File: config.mk
export PLATFORM = asap7
export DESIGN_NAME = alu_sequencer
export DESIGN_NICKNAME = d
export VERILOG_FILES = /design/src/rtl/alu_sequencer_pkg.sv /design/src/rtl/alu_sequencer_alu.sv /design/src/rtl/alu_sequencer.sv
export SDC_FILE = /design/constraint.sdc
export NUM_CORES = 1
export LEC_CHECK = 0
export ABC_AREA = 0
export BUFFER_PORTS_ARGS = -buffer_cell BUFx2_ASAP7_75t_R
export CAP_MARGIN = 20
export CORE_MARGIN = 1
export CORE_UTILIZATION = 65
export CORNER = BC
export CTS_CLUSTER_SIZE = 10
export DETAILED_ROUTE_END_ITERATION = 8
export GPL_TIMING_DRIVEN = 0
export PLACE_DENSITY = 0.87
export REMOVE_ABC_BUFFERS = 1
export SETUP_SLACK_MARGIN = 10.0
export SLEW_MARGIN = 20
export SYNTH_ARGS = -nofsm -noshare
export SYNTH_HDL_FRONTEND = slang
export SYNTH_SLANG_ARGS = --single-unit
File: constraint.sdc
# times in ps, capacitances in fF
create_clock -name clk -period 370 [get_ports clk]
set_input_delay 55.5 -clock clk [delete_from_list [all_inputs] [get_ports clk]]
set_output_delay 55.5 -clock clk [all_outputs]
set_load 5 [all_outputs]
File: src/rtl/alu_sequencer_pkg.sv
// Shared definitions for the ALU sequencer: instruction field layout, opcodes,
// funct codes and register indices.
package alu_sequencer_pkg;

    localparam int unsigned NUM_REGS = 4;

    localparam int unsigned RD_MSB    = 7;
    localparam int unsigned RD_LSB    = 6;
    localparam int unsigned RS1_MSB   = 5;
    localparam int unsigned RS1_LSB   = 4;
    localparam int unsigned FUNCT_MSB = 3;
    localparam int unsigned FUNCT_LSB = 2;
    localparam int unsigned IMM_BIT   = 1;
    localparam int unsigned OP_BIT    = 0;

    localparam logic OP_R = 1'b0;

    localparam logic [1:0] R_ADD = 2'b00;
    localparam logic [1:0] R_AND = 2'b01;
    localparam logic [1:0] R_OR  = 2'b10;

    localparam logic [1:0] REG0 = 2'd0;
    localparam logic [1:0] REG1 = 2'd1;
    localparam logic [1:0] REG2 = 2'd2;
    localparam logic [1:0] REG3 = 2'd3;

    // Builds a register-register instruction with the imm flag clear.
    function automatic logic [7:0] encode_r(input logic [1:0] rd, input logic [1:0] rs1,
                                            input logic [1:0] funct);
        return {rd, rs1, funct, 1'b0, OP_R};
    endfunction

endpackage

File: src/rtl/alu_sequencer_alu.sv
// Combinational ALU: decodes the latched instruction and computes rd_val op rs1_val,
// flagging anything that is not a supported R-type operation as illegal.
module alu_sequencer_alu
    import alu_sequencer_pkg::*;
#(
    parameter int unsigned DW = 8,
    parameter int unsigned IW = 8
) (
    input  logic [IW-1:0] instr,
    input  logic [DW-1:0] rd_val,
    input  logic [DW-1:0] rs1_val,
    output logic [DW-1:0] y,
    output logic          illegal
);

    logic [1:0] funct;
    assign funct = instr[FUNCT_MSB:FUNCT_LSB];

    // Register indices are resolved by the sequencer; the ALU only needs the opcode fields.
    logic unused_fields;
    assign unused_fields = ^instr[IW-1:FUNCT_MSB+1];

    always_comb begin
        y       = '0;
        illegal = 1'b0;
        if (instr[OP_BIT] != OP_R || instr[IMM_BIT]) begin
            illegal = 1'b1;
        end else begin
            unique case (funct)
                R_ADD:   y = rd_val + rs1_val;
                R_AND:   y = rd_val & rs1_val;
                R_OR:    y = rd_val | rs1_val;
                default: illegal = 1'b1;
            endcase
        end
    end

endmodule

File: src/rtl/alu_sequencer.sv
// Four-state instruction sequencer around a small register file and ALU:
// IDLE accepts an instruction, DECODE reads operands, EXEC computes, WB retires.
module alu_sequencer
    import alu_sequencer_pkg::*;
#(
    parameter int unsigned DW = 8,
    parameter int unsigned IW = 8
) (
    input  logic          clk,
    input  logic          rst_n,
    input  logic          instr_valid,
    input  logic [IW-1:0] instr,
    output logic          instr_ready,
    input  logic          cfg_we,
    input  logic [1:0]    cfg_addr,
    input  logic [DW-1:0] cfg_wdata,
    output logic          done,
    output logic          err,
    output logic [DW-1:0] result,
    output logic          busy,
    input  logic [1:0]    dbg_sel,
    output logic [DW-1:0] dbg_data
);

    typedef enum logic [1:0] {
        StIdle   = 2'd0,
        StDecode = 2'd1,
        StExec   = 2'd2,
        StWb     = 2'd3
    } state_e;

    state_e        state_q, state_d;
    logic [IW-1:0] instr_q;
    logic [DW-1:0] rd_val_q, rs1_val_q, result_q;
    logic [DW-1:0] regs_q [NUM_REGS];
    logic [DW-1:0] alu_y;
    logic          alu_illegal;
    logic [1:0]    rd_idx, rs1_idx;

    assign rd_idx  = instr_q[RD_MSB:RD_LSB];
    assign rs1_idx = instr_q[RS1_MSB:RS1_LSB];

    alu_sequencer_alu #(
        .DW (DW),
        .IW (IW)
    ) u_alu (
        .instr   (instr_q),
        .rd_val  (rd_val_q),
        .rs1_val (rs1_val_q),
        .y       (alu_y),
        .illegal (alu_illegal)
    );

    always_comb begin
        state_d = state_q;
        unique case (state_q)
            StIdle:   if (instr_valid) state_d = StDecode;
            StDecode: state_d = StExec;
            StExec:   state_d = StWb;
            StWb:     state_d = StIdle;
            default:  state_d = StIdle;
        endcase
    end

    always_ff @(posedge clk or negedge rst_n) begin
        if (!rst_n) begin
            state_q   <= StIdle;
            instr_q   <= '0;
            rd_val_q  <= '0;
            rs1_val_q <= '0;
            result_q  <= '0;
        end else begin
            state_q <= state_d;
            if (state_q == StIdle && instr_valid) begin
                instr_q <= instr;
            end
            if (state_q == StDecode) begin
                rd_val_q  <= regs_q[rd_idx];
                rs1_val_q <= regs_q[rs1_idx];
            end
            // Illegal instructions leave the previous result visible.
            if (state_q == StExec && !alu_illegal) begin
                result_q <= alu_y;
            end
        end
    end

    // Preload and writeback live in different states, so they never collide.
    always_ff @(posedge clk or negedge rst_n) begin
        if (!rst_n) begin
            for (int i = 0; i < NUM_REGS; i++) begin
                regs_q[i] <= '0;
            end
        end else if (state_q == StIdle && cfg_we) begin
            regs_q[cfg_addr] <= cfg_wdata;
        end else if (state_q == StWb && !alu_illegal) begin
            regs_q[rd_idx] <= result_q;
        end
    end

    assign instr_ready = (state_q == StIdle);
    assign busy        = (state_q != StIdle);
    assign done        = (state_q == StWb) && !alu_illegal;
    assign err         = (state_q == StWb) && alu_illegal;
    assign result      = result_q;
    assign dbg_data    = regs_q[dbg_sel];

endmodule
==> results list, run 1 <==
- Result of the run: finished clean
- For the pin with the worst max-slew slack, the measured transition is roughly 220 ps.
* Max Slew Vio Count: 0
* Logic gate share of total power: 56.8%
- Total number of yosys warnings: 1
- After legalization and detailed placement, the total HPWL measured 998 µm.
* Clock network power share: 9.8%
- The worst setup path is launched from a flip-flop.
* Share of cells above drive strength 1: 29.4%
* Root buffer cell: BUFx2_ASAP7_75t_R
- Along the worst path, the maximum fanout reaches 16.
* Filler cell count in the final layout: about 540
- Global routing used 10.8% of the available tracks across all layers.
- Global-route wire length before repair: 2.09 mm
- Once detail routing completed, the nets flagged for antenna violations numbered 0.
- Portion of the post-synthesis area used by sequential elements: 36.6%
- Measured along the x axis, the die boundary spans about 12 µm.
- The die covers 150 µm².
- Number of H-tree levels: 3
- In this run the standard cell core region covers 102 µm².
- Die height: 12.2 µm
* Area growth from synthesis to final layout: 9.27%
* Clock period minus worst slack: roughly 280 ps
- Max VDD drop: between 9 and 10 mV
- Number of hold buffers added after CTS: 0
- In this run the deepest clock path goes through 2 buffers.
- After detailed routing, the number of remaining DRC violations is 0.
* Synthesized cell area: 68.3 µm²
- Traced cell by cell, the critical path runs through INVx1, NAND2x1, NOR2x1, OA21x2, NOR2x1, AO21x2.
- STA classifies the critical path endpoint as a flip-flop.
- Initial Utilization: 67.0%
- Cell at the slowest stage of the critical path: DFFASRHQNx1_ASAP7_75t_R
- Setup violations remaining at the end of the flow were counted as 0.
- The share of total power dissipated in sequential elements is 33.5%.
* Delay contributed by the slowest stage of the critical path: between 70 and 80 ps
* GRT overflow: 0
- Required time at the endpoint of the critical path: approximately 400 ps
- Buffers placed on the I/O ports in this run total 43.
* Total area of multi-input combinational cells: 37.3 µm²
- Post-Route Setup TNS: 0 ps
- Maximum clock frequency: between 3000 and 4000 MHz
- # IOs: 44
- TritonCTS built the clock tree.
* Nets: 626
* Final Hold Fails: 0
- Num CTS Buffers: 9
- Wire length per cell: roughly 1.9 µm
- Leak pwr: ~37 nW
- Worst max-slew margin expressed relative to the limit: around a third
* Final routed wirelength across all metal layers: 1.30 mm
- Once the clock tree was built, the resizer swapped 0 gates to a different size.
* Count of clock tree sinks: 66
* Total of max-cap violations: 0
- The tightest min-delay check is of the input port to flip-flop type.
- In the layout the commonest cells are 66 x DFFASRHQNx1_ASAP7_75t_R, 66 x TIEHIx1_ASAP7_75t_R, 63 x AO21x1_ASAP7_75t_R.
* Switching Fraction: a little over two fifths
- Non-Filler Cell Area, Final: 74.6 µm²
- CP arrival: 309 ps
- The via count of the first global-routing pass is between 4k and 5k.
- Post-synthesis sequential element count: 66
- RSZ-0062 raised after global routing: false
- Using the TritonRoute via totals, the vias-per-cell ratio works out to 7.27.
- Summing all placed instances gives a cell area of about 73 µm².
- In this run the power spent charging and discharging nets is 0.895 mW.
- The repair_antennas step left the layout with diodes totalling 0.
* Class of the most critical setup path: flip-flop to flip-flop
- Cell internal power was estimated by the tool at 1.20 mW.
- In this run, distinct cell masters in the synthesized netlist total 33.
* Final worst clock skew: 4.42 ps
- Routability congestion estimate from global placement: around 0.53
- In the finished design, the share of the clock period the worst path needs comes to 74.6%.
* Register cell area after layout: 25.0 µm²
- Cells after Synth: 514
- Vias after detailed routing: 4943
* Clock slew at the register clock pins of the worst setup and hold paths: between 20 and 30 ps
- Power Dens Cells: ~28000 nW/µm²
- Entering global routing, the biggest net connects 67 pins.
- Clock latency of the later-clocked register in the worst-skew pair: 47 ps
- Crit path top cell by count: NOR2x1_ASAP7_75t_R
- Dividing the synthesized area by the synthesized cell count gives 0.133 µm².
- Setup Buffers After CTS: 0
- Number of placement rows: 37
- After the first detailed-routing iteration, the DRC count stood at 122.
- Length of the first detailed-routing pass in iterations: 4
-- synth_stat cells (all sizes together) --
cell	count	area share (%)
MAJ	4	0.77
AO22	33	6.3
AOI21	10	1.7
XOR2	3	0.70
OA22	1	0.21
OR2	8	1.0
XNOR2	3	0.70
FA	1	0.30
AO221	4	0.85
OAI22	2	0.43
TIEHI	1	0.064
AO32	1	0.17
AO21	71	9.3
NOR3	1	0.23
AND3	12	1.6
OA211	32	5.5
DFFASRHQN	66	37
OR3	12	1.5
OR4	2	0.30
INV	54	3.5
OAI21	4	0.68
AND2	21	2.7
AOI211	5	1.3
AOI22	1	0.21
OA222	6	1.5
NAND2	40	5.1
OA21	28	4.2
BUF	32	5.3
NOR2	56	7.2
-- cell families after synthesis --
group,after synthesis,synth area share [%]
compound gates,198,32.4
simple gates,152,19.7
buf+inv,86,8.73
flops,66,36.6
xor+xnor,6,1.41
fa+ha+maj,5,1.07
other cells,1,0.0641
-- layer usage --
layer	wire length (µm)	up-vias	track usage, %
M1	-	1897	-
M2	431	2674	24.8
M3	672	329	22.2
M4	152	43	2.09
M5	39	0	3.57
M6	0	0	0
M7	0	-	0
-- path summary, 6_finish.rpt --
check                                 from    endpoint  slack [ps]  depth (start not counted)
worst max register to register  instr_q[6]  regs_q[22]          94                          6
max in group asynchronous            rst_n   result[5]         277                          1
worst min-delay path              instr[1]  instr_q[1]          18                          2
worst max-delay path            instr_q[6]  regs_q[22]          94                          6
min in group asynchronous            rst_n   regs_q[0]          49                          1
worst min register to register   result[4]   result[4]          39                          1
-- final cells by class --
class	instances	share of cell area, %
Tie cell	66	3.87
Inverter	54	3.17
Multi-Input combinational cell	361	49.9
Tap cell	74	2.89
Timing Repair Buffer	43	4.20
Sequential cell	66	33.5
Clock buffer	16	2.40
-- worst max-delay path: cells and delay by family (launching register included) --
family / cells / cell delay, ps
AND/OR/NAND/NOR: 3 / 80
buffers and inverters: 1 / 39
AO/OA/AOI/OAI: 2 / 59
flip-flops: 1 / 78
-- sequential cells by signal (all words and copies together), names as in the netlist --
signal / cells
regs_q: 32
instr_q: 8
rd_val_q: 8
result: 8
rs1_val_q: 8
state_q: 2
-- power by group through the flow --
stage | registers [mW] | clock network (mW) | logic [mW]
final | 0.702 | 0.205 | 1.19
after detailed placement | 0.708 | 0 | 1.19
after CTS | 0.700 | 0.205 | 1.19
after floorplan | 0.672 | 0 | 1.04
after global placement | 0.702 | 0 | 1.16
after global routing | 0.716 | 0.214 | 1.24
-- stage by stage --
| step | hold WS, ps | power (mW) | instances | worst slack, ps | utilization (%) |
|---|---|---|---|---|---|
| after floorplan | 37.2 | 1.72 | 547 | 139 | - |
| after global placement | 38.5 | 1.87 | 664 | 108 | 71.4 |
| after detailed placement | 39.2 | 1.89 | 664 | 105 | 71.4 |
| after CTS | 17.2 | 2.09 | 680 | 97.9 | 73.2 |
| after global routing | 14.3 | 2.17 | 680 | 88.3 | 73.2 |
| final | 18.1 | 2.10 | 680 | 94.1 | 73.2 |
Note: power is estimated with default switching activity, not from simulation.
==> inputs of run 2 (changes only) <==
--- a/config.mk
+++ b/config.mk
@@ -5,16 +5,16 @@
 export SDC_FILE = /design/constraint.sdc
 export NUM_CORES = 1
 export LEC_CHECK = 0
-export ABC_AREA = 0
+export ABC_AREA = 1
 export BUFFER_PORTS_ARGS = -buffer_cell BUFx2_ASAP7_75t_R
 export CAP_MARGIN = 20
 export CORE_MARGIN = 1
-export CORE_UTILIZATION = 65
+export CORE_UTILIZATION = 61
 export CORNER = BC
 export CTS_CLUSTER_SIZE = 10
 export DETAILED_ROUTE_END_ITERATION = 8
 export GPL_TIMING_DRIVEN = 0
-export PLACE_DENSITY = 0.87
+export PLACE_DENSITY = 0.83
 export REMOVE_ABC_BUFFERS = 1
 export SETUP_SLACK_MARGIN = 10.0
 export SLEW_MARGIN = 20
==> constraint.sdc (replaced) <==
# times in ps, capacitances in fF
create_clock -name clk -period 290 [get_ports clk]
set_input_delay 43.5 -clock clk [delete_from_list [all_inputs] [get_ports clk]]
set_output_delay 43.5 -clock clk [all_outputs]
set_load 5 [all_outputs]
==> run 2 against run 1 <==
Power rose by 6.3%. Core utilization shrank 1.8 points. Die area increased by 4.6%. Clock skew decreased by 0.073 ps. Critical path type unchanged. Highest routed layer unchanged.
==> results list, run 2 <==
- The flow ran to the end, and the final reports show no timing, DRC or antenna violations.
- Vias after detailed routing: 5149 (+4.2%)
* Required time at the endpoint of the critical path: 325 ps (-78 ps)
- Reg with most FFs: regs_q
* Initial Utilization: 62.9% (-4.1 points)
- The worst-case vdd ir drop is 12.7 mV (+33%).
- The flip-flop count of the largest register, all copies and words added was 32 (unchanged).
- The total number of clock tree sinks was 66 (unchanged).
- Among all flip-flop cells after synthesis, the most frequent one is DFFASRHQNx1_ASAP7_75t_R.
- Global-route usage over all layers: 11.3% (+0.55 points)
* Power dissipated by switching net loads: 1.05 mW (+17%)
- The final-layout setup total negative slack is 0 ps (unchanged).
- Root buffer cell: BUFx2_ASAP7_75t_R
* Post-placement cell area: 73.8 µm² (+1.4%)
- Top fanout value on the critical path: 16 (unchanged)
* Commonest non-fill, non-tap cells in the layout: 89 x AO21x1_ASAP7_75t_R, 87 x INVx1_ASAP7_75t_R, 66 x DFFASRHQNx1_ASAP7_75t_R, 66 x TIEHIx1_ASAP7_75t_R, 58 x NOR2x1_ASAP7_75t_R
- The maximum number of pins on one net before global-route repair is 67 (unchanged).
* Wire length per cell: 1.98 µm (+3.8%)
- RSZ-0062 raised after global routing: false
- The count of inserted antenna diode cells was 0 (unchanged).
- The register share of total power is 31.9% (-1.6 points).
* Type of the most critical hold path: input port to asynchronous set/reset pin
* Area share of the leading cell type in the synthesized netlist: 37.0% (+0.36 points)
* Area of the placeable core: 107 µm² (+5.4%)
- The number of unique standard cell types used by synthesis was 32 (-3.0%).
- Final worst clock skew: 4.35 ps (-0.0731 ps)
* Number of H-tree levels: 3 (unchanged)
* Clock period minus worst slack: 253 ps (-22.8 ps)
- The combined buffer and inverter count along the critical path came to 1 (unchanged).
* Kind of start point of the critical path: flip-flop
* # IOs: 44 (unchanged)
* Maximum clock frequency: 3950 MHz (+9.0%)
- The worst setup path is captured at a flip-flop.
- GRT overflow: 0 (unchanged)
- The final period utilization came to 87.3% (+13 points).
* Critical path's top delay family: simple AND/OR/NAND/NOR gates
- The first-iteration detailed-routing DRC count is 122 (unchanged).
- Cell at the slowest stage of the critical path: AND3x1_ASAP7_75t_R
* Die outline width: 12.5 µm (+2.3%)
- Power Dens Cells: 29100 nW/µm² (+3.4%)
- Non-Filler Cell Area, Final: 76.7 µm² (+2.8%)
- The net switching share of the total power is 47.0% (+4.3 points).
- Final cell count without fillers: 714 (+5.0%)
* Routability congestion estimate from global placement: 0.577 (+8.0%)
- Share of synthesized flip-flops with an asynchronous set or reset: 100% (unchanged)
* Share of cells above drive strength 1: 21.9% (-7.4 points)
- The die area was 157 µm² (+4.6%).
- The final setup violation count was 0 (unchanged).
- Cells taking the most area after synthesis: DFFASRHQNx1_ASAP7_75t_R 37%, AO21x1_ASAP7_75t_R 12%, OA21x2_ASAP7_75t_R 7.8%, NOR2x1_ASAP7_75t_R 7.5%, INVx1_ASAP7_75t_R 5.6%
- Final Hold Fails: 0 (unchanged)
- Post-synth top area cell: DFFASRHQNx1_ASAP7_75t_R
* Post-synthesis sequential element count: 66 (unchanged)
- Length of the first detailed-routing pass in iterations: 4 (unchanged)
- Post-route ant nets: 0 (unchanged)
- The total power draw is 2.23 mW (+6.3%).
* Count of input and output buffers: 43 (unchanged)
- Nets: 658 (+5.1%)
* Clock latency of the later-clocked register in the worst-skew pair: 46 ps (about the same)
- The warning count from the yosys run was 1 (unchanged).
* Post-placement cell count: 691 (+4.1%)
- DR DRC count: 0 (unchanged)
- The maximum root-to-sink buffer count was 2 (unchanged).
* Portion of the post-synthesis area used by sequential elements: 37.0% (+0.36 points)
- Logic gate share of total power: 57.6% (+0.8 points)
* Die height: 12.5 µm (+2.3%)
* Average cell area after synthesis: 0.128 µm² (-3.6%)
- The wire length of the first global-routing pass came to 2.25 mm (+7.8%).
- The post-synth design cell area came to 67.6 µm² (-0.98%).
- The static power due to leakage was 38.0 nW (+3.7%).
- Pint: 1.18 mW (-1.7%)
- Number of global-route vias before repair: 4833 (+8.5%)
- Most common cell in the netlist: AO21x1_ASAP7_75t_R
* Number of placement rows: 38 (+2.7%)
- Max Slew Vio Count: 0 (unchanged)
* Detailed-route vias per instance: 7.21 (-0.79%)
- The most numerous cell type found on the critical path is AND3x1_ASAP7_75t_R.
- TritonCTS built the clock tree.
* Clock slew at the register clock pins of the worst setup and hold paths: 26 ps (about the same)
* Most common library cell in the layout ignoring fill and taps: AO21x1_ASAP7_75t_R
* Worst Tran Pin Value: 106 ps (-109 ps)
- The total wire length came to 1.41 mm (+9.0%).
- The max-cap violation count came to 0 (unchanged).
- Class of the most critical setup path: flip-flop to flip-flop
* CP arrival: 288 ps (-21 ps)
* Worst max-slew margin expressed relative to the limit: 66.8% (+34 points)
- The number of CTS-inserted buffers is 9 (unchanged).
* Delay contributed by the slowest stage of the critical path: 60 ps (-18 ps)
* Clock network power share: 10.5% (+0.7 points)
* Area growth from synthesis to final layout: 13.4%
- Cells after Synth: 528 (+2.7%)
- Number of cells upsized or downsized after cts: 0 (unchanged)
- In the synthesized netlist, the cells that appear most often are 89 x AO21x1_ASAP7_75t_R, 87 x INVx1_ASAP7_75t_R, 66 x DFFASRHQNx1_ASAP7_75t_R, 58 x NOR2x1_ASAP7_75t_R, 52 x OA21x2_ASAP7_75t_R.
- Post-DP HPWL: 1.08 mm (+8.6%)
* Cell-by-cell trace of the critical path: AND3x1, AND3x1, OAI22x1, BUFx6f, NOR2x1, AO21x1
## run 2: changes by cell type in the layout (fill, tap and decap cells not counted), moves of 6 or more
cell,delta
INVx1_ASAP7_75t_R,+33
AO22x1_ASAP7_75t_R,-19
OA222x2_ASAP7_75t_R,-6
OA211x2_ASAP7_75t_R,-32
AO21x2_ASAP7_75t_R,-6
AO21x1_ASAP7_75t_R,+26
OA21x2_ASAP7_75t_R,+24
AND2x2_ASAP7_75t_R,-15
OR2x2_ASAP7_75t_R,-8
OR3x1_ASAP7_75t_R,-11
OAI22x1_ASAP7_75t_R,+11
AOI22x1_ASAP7_75t_R,+24
## run 2: final timing paths
| path | start | end | slack (ps) | cells after the start |
|---|---|---|---|---|
| max reg2reg | state_q[0] | regs_q[31] | 37 | 6 |
| max | state_q[0] | regs_q[31] | 37 | 6 |
| min | rst_n | rs1_val_q[5] | 6 | 2 |
| min in group clk | instr[0] | instr_q[0] | 8 | 2 |
| max in group asynchronous | rst_n | regs_q[1] | 202 | 4 |
| min reg2reg | result[0] | result[0] | 47 | 1 |
## run 2: repair_timing
| action | 4_1_cts | 5_1_grt |
|---|---|---|
| setup buffers | 1 | 3 |
| endpoints found under the hold margin | 0 | 10 |
| pin swaps | 1 | 3 |
| hold buffers | 0 | 1 |
| setup endpoints to repair | 1 | 21 |
## run 2: metal layers
metal,global-route usage [%],up-vias,wire [µm]
M6,0,0,0
M7,0,-,0
M4,2.21,37,160
M3,25.9,381,777
M2,24.4,2807,445
M1,-,1924,-
M5,2.21,0,30
## run 2: power by group through the flow
stage,Sequential [mW],Clock (mW),Combinational [mW]
floorplan,0.693,0,1.08
global placement,0.715,0,1.24
detailed placement,0.722,0,1.26
CTS,0.711,0.234,1.26
global route,0.722,0.245,1.33
finish,0.712,0.234,1.28
## run 2: area by class of cell
| cell class | count | area (µm²) |
|---|---|---|
| Tie cell | 66 | 2.89 |
| Clock inverter | 3 | 0.248 |
| Sequential cell | 66 | 25.0 |
| Inverter | 91 | 4.11 |
| Multi-Input combinational cell | 349 | 36.5 |
| Tap cell | 76 | 2.22 |
| Fill cell | 585 | 30.8 |
| Timing Repair Buffer | 50 | 4.43 |
| Clock buffer | 13 | 1.31 |
## run 2: metrics by stage
stage	worst slack (ps)	util [%]	hold slack, ps
after floorplan	43.0	-	26.6
after global placement	18.6	68.7	46.8
after detailed placement	12.1	68.7	46.1
after CTS	18.8	70.3	7.36
after global routing	30.9	71.4	3.75
final	36.9	71.4	5.51
## run 2: kinds of logic (layout without fill, tap and decap cells)
logic type,Yosys count,after routing,synth area share (%)
simple gates,115,115,15.2
xor+xnor,7,7,1.66
compound gates,226,226,36.8
fa+ha+maj,1,1,0.302
buf+inv,112,157,8.99
other cells,1,66,0.0647
flops,66,66,37.0
==> inputs of run 3 (changes only) <==
--- a/config.mk
+++ b/config.mk
@@ -5,16 +5,16 @@
 export SDC_FILE = /design/constraint.sdc
 export NUM_CORES = 1
 export LEC_CHECK = 0
-export ABC_AREA = 1
-export BUFFER_PORTS_ARGS = -buffer_cell BUFx2_ASAP7_75t_R
+export ABC_AREA = 0
+export BUFFER_PORTS_ARGS = -buffer_cell BUFx4_ASAP7_75t_R
 export CAP_MARGIN = 20
 export CORE_MARGIN = 1
-export CORE_UTILIZATION = 61
+export CORE_UTILIZATION = 50
 export CORNER = BC
 export CTS_CLUSTER_SIZE = 10
 export DETAILED_ROUTE_END_ITERATION = 8
 export GPL_TIMING_DRIVEN = 0
-export PLACE_DENSITY = 0.83
+export PLACE_DENSITY = 0.7
 export REMOVE_ABC_BUFFERS = 1
 export SETUP_SLACK_MARGIN = 10.0
 export SLEW_MARGIN = 20
==> run 3 against run 2 <==
Critical path depth fell by 2. Setup slack worse by 8.7 ps. Highest routed layer unchanged. Clock power grew 12%. Critical endpoint is now err. Wire length shrank 5.2%.
==> results list, run 3 (synthesis results as in run 1) <==
- Post-route ant nets: 0 (unchanged)
- The largest stage delay on the critical path is 77 ps (+17 ps).
* Number of global-route vias before repair: 4456 (-7.8%)
- The quantity of I/O buffers inserted on ports is 43 (unchanged).
- Clock tree from TritonCTS: done
- Initial drt markers: 129 (+5.7%)
- The net total in the final layout is 628 (-4.6%).
* Result of the run: finished clean
- The number of CTS-inserted buffers came to 9 (unchanged).
- The wire length of the first global-routing pass came to 2.20 mm (-2.4%).
* CP Capture Type: primary output
- The area of the core came to 132 µm² (+22%).
* Maximum clock frequency: 3820 MHz (-3.3%)
- The fraction of layout instances using a drive strength above 1 was 29.6% (+7.7 points).
* Worst max-slew margin expressed relative to the limit: 45.4% (-21 points)
- Ratio of final minimum period to clock period: 90.3% (+3.0 points)
- Final worst clock skew: 3.81 ps (-0.542 ps)
* Area growth from synthesis to final layout: 11.9%
- Class of the most critical setup path: flip-flop to primary output
- # IOs: 44 (unchanged)
- The required arrival time at the worst endpoint came to 247 ps (-78 ps).
- GRT overflow: 0 (unchanged)
- The slowest stage of the critical path belongs to the cell DFFASRHQNx1_ASAP7_75t_R.
- Power Dens Cells: 35600 nW/µm² (+22%)
* Commonest non-fill, non-tap cells in the layout: 66 x DFFASRHQNx1_ASAP7_75t_R, 66 x TIEHIx1_ASAP7_75t_R, 63 x AO21x1_ASAP7_75t_R
* Number of H-tree levels: 3 (unchanged)
- Post-Route Setup TNS: 0 ps (unchanged)
- Final Hold Fails: 0 (unchanged)
- # setup viols final: 0 (unchanged)
- Die area: 187 µm² (+19%)
* Vias after detailed routing: 4925 (-4.4%)
- The overall fraction of global-route tracks in use was 8.98% (-2.3 points).
- The number of placement rows is 42 (+11%).
- The worst slack at placement came to 20.8 ps (+8.62 ps).
- The worst setup path is launched from a flip-flop.
- The total number of clock tree sinks is 66 (unchanged).
- Worst Tran Pin Value: 175 ps (+68.6 ps)
- Clock period minus worst slack: 262 ps (+8.67 ps)
- CP arrival: 218 ps (-69 ps)
- The flip-flop count of the largest register, all copies and words added came to 32 (unchanged).
- The max-slew violation total from the final report is 0 (unchanged).
- The min-delay analysis places its worst path in the category input port to asynchronous set/reset pin.
- Buffers from clock root to sink, at most: 2 (unchanged)
* Number of antenna diodes: 0 (unchanged)
* Final worst setup slack: 28.2 ps (-8.67 ps)
- Final routed wirelength across all metal layers: 1.34 mm (-5.2%)
- The highest fanout seen on the critical path came to 13 (-3).
* Die outline width: 13.7 µm (+9.2%)
- Total of max-cap violations: 0 (unchanged)
- The die extent in y was 13.7 µm (+9.2%).
- The maximum number of pins on one net before global-route repair is 67 (unchanged).
- The detailed-route wire length per cell was 1.94 µm (-2.2%).
* Routability congestion estimate from global placement: 0.548 (-4.9%)
- The number of design rule violations left after detail routing is 0 (unchanged).
* Max VDD drop: 8.04 mV (-37%)
* Post-DP HPWL: 1.02 mm (-5.9%)
* Clock latency of the later-clocked register in the worst-skew pair: 48 ps (about the same)
* Detailed-route vias per instance: 7.12 (-1.3%)
- Clock slew at the register clock pins of the worst setup and hold paths: 16 ps (-10 ps)
* Root buffer cell: BUFx4_ASAP7_75t_R
* Initial Utilization: 51.9% (-11 points)
* Filler cell count in the final layout: 704 (+20%)
* Leak pwr: 38.3 nW (+0.77%)
* Reg with most FFs: regs_q
- Setup repair after global routing left no endpoint under its margin.
* Cell-by-cell trace of the critical path: OA211x2, OR3x1, INVx1, BUFx4
* Number of hold buffers added after CTS: 0 (unchanged)
* Length of the first detailed-routing pass in iterations: 6 (+2)
==> run 3: changes by cell type in the layout (fill, tap and decap cells not counted), moves of 19 or more <==
cell	before	now
BUFx2_ASAP7_75t_R	54	3
OA211x2_ASAP7_75t_R	0	32
AOI22x1_ASAP7_75t_R	25	1
OA21x2_ASAP7_75t_R	52	28
AO21x1_ASAP7_75t_R	89	63
AO22x1_ASAP7_75t_R	14	33
INVx1_ASAP7_75t_R	87	54
BUFx4_ASAP7_75t_R	0	52
==> run 3: final cells by class <==
class / count / area, µm² / share of cell area, %
flip-flops and latches: 66 / 25.0 / 32.8
inverters: 54 / 2.36 / 3.09
repair buffers: 45 / 4.62 / 6.05
clock inverters: 1 / 0.0729 / 0.0954
clock buffers: 15 / 1.72 / 2.25
multi-input cells: 361 / 37.3 / 48.8
tie cells: 66 / 2.89 / 3.78
well taps: 84 / 2.45 / 3.21
==> run 3: power by group <==
part,switching [mW],internal (mW)
clock,0.120,0.142
combinational,0.718,0.849
sequential,0.300,0.587
==> run 3: worst paths after layout <==
kind	from	endpoint	slack [ps]	cells past startpoint
max in group asynchronous	rst_n	regs_q[31]	237	1
max reg2reg	state_q[1]	regs_q[7]	47	5
min reg2reg	result[4]	result[4]	39	1
max	instr_q[3]	err	28	4
min	rst_n	instr_q[2]	8	1
min in group clk	instr[1]	instr_q[1]	13	2
==> run 3: worst max-delay path: cells and delay by family, from the launching register on <==
family | cells | cell delay, ps
flops | 1 | 77
compound gates | 1 | 44
buf+inv | 2 | 27
simple gates | 1 | 22
==> run 3: per-layer routing <==
metal / part of all wire, % / routed length, µm / vias to the layer above / global-route usage (%)
M1: - / - / 1901 / -
M2: 39 / 519 / 2716 / 20.3
M3: 50 / 667 / 257 / 18.2
M4: 7.8 / 105 / 51 / 1.89
M5: 3.4 / 46 / 0 / 3.49
M6: 0 / 0 / 0 / 0
M7: 0 / 0 / - / 0
==> run 3: per-stage QoR <==
step | utilization [%] | power, mW | hold WS, ps | std cells | instance area [µm²]
after global placement | 56.5 | 2.43 | 38.5 | 674 | 74.4
after global routing | 58.0 | 2.83 | 9.65 | 692 | 76.4
after floorplan | - | 2.19 | 26.6 | 547 | 67.5
after detailed placement | 56.5 | 2.45 | 39.1 | 674 | 74.4
after CTS | 57.8 | 2.71 | 11.8 | 690 | 76.2
final | 58.0 | 2.72 | 7.77 | 692 | 76.4
==> run 3: repair_timing <==
| item | CTS | global route |
|---|---|---|
| hold endpoints to repair | 0 | 0 |
| setup buffers | 0 | 2 |
| setup endpoints to repair | 0 | 8 |
| resized for setup | 0 | 0 |
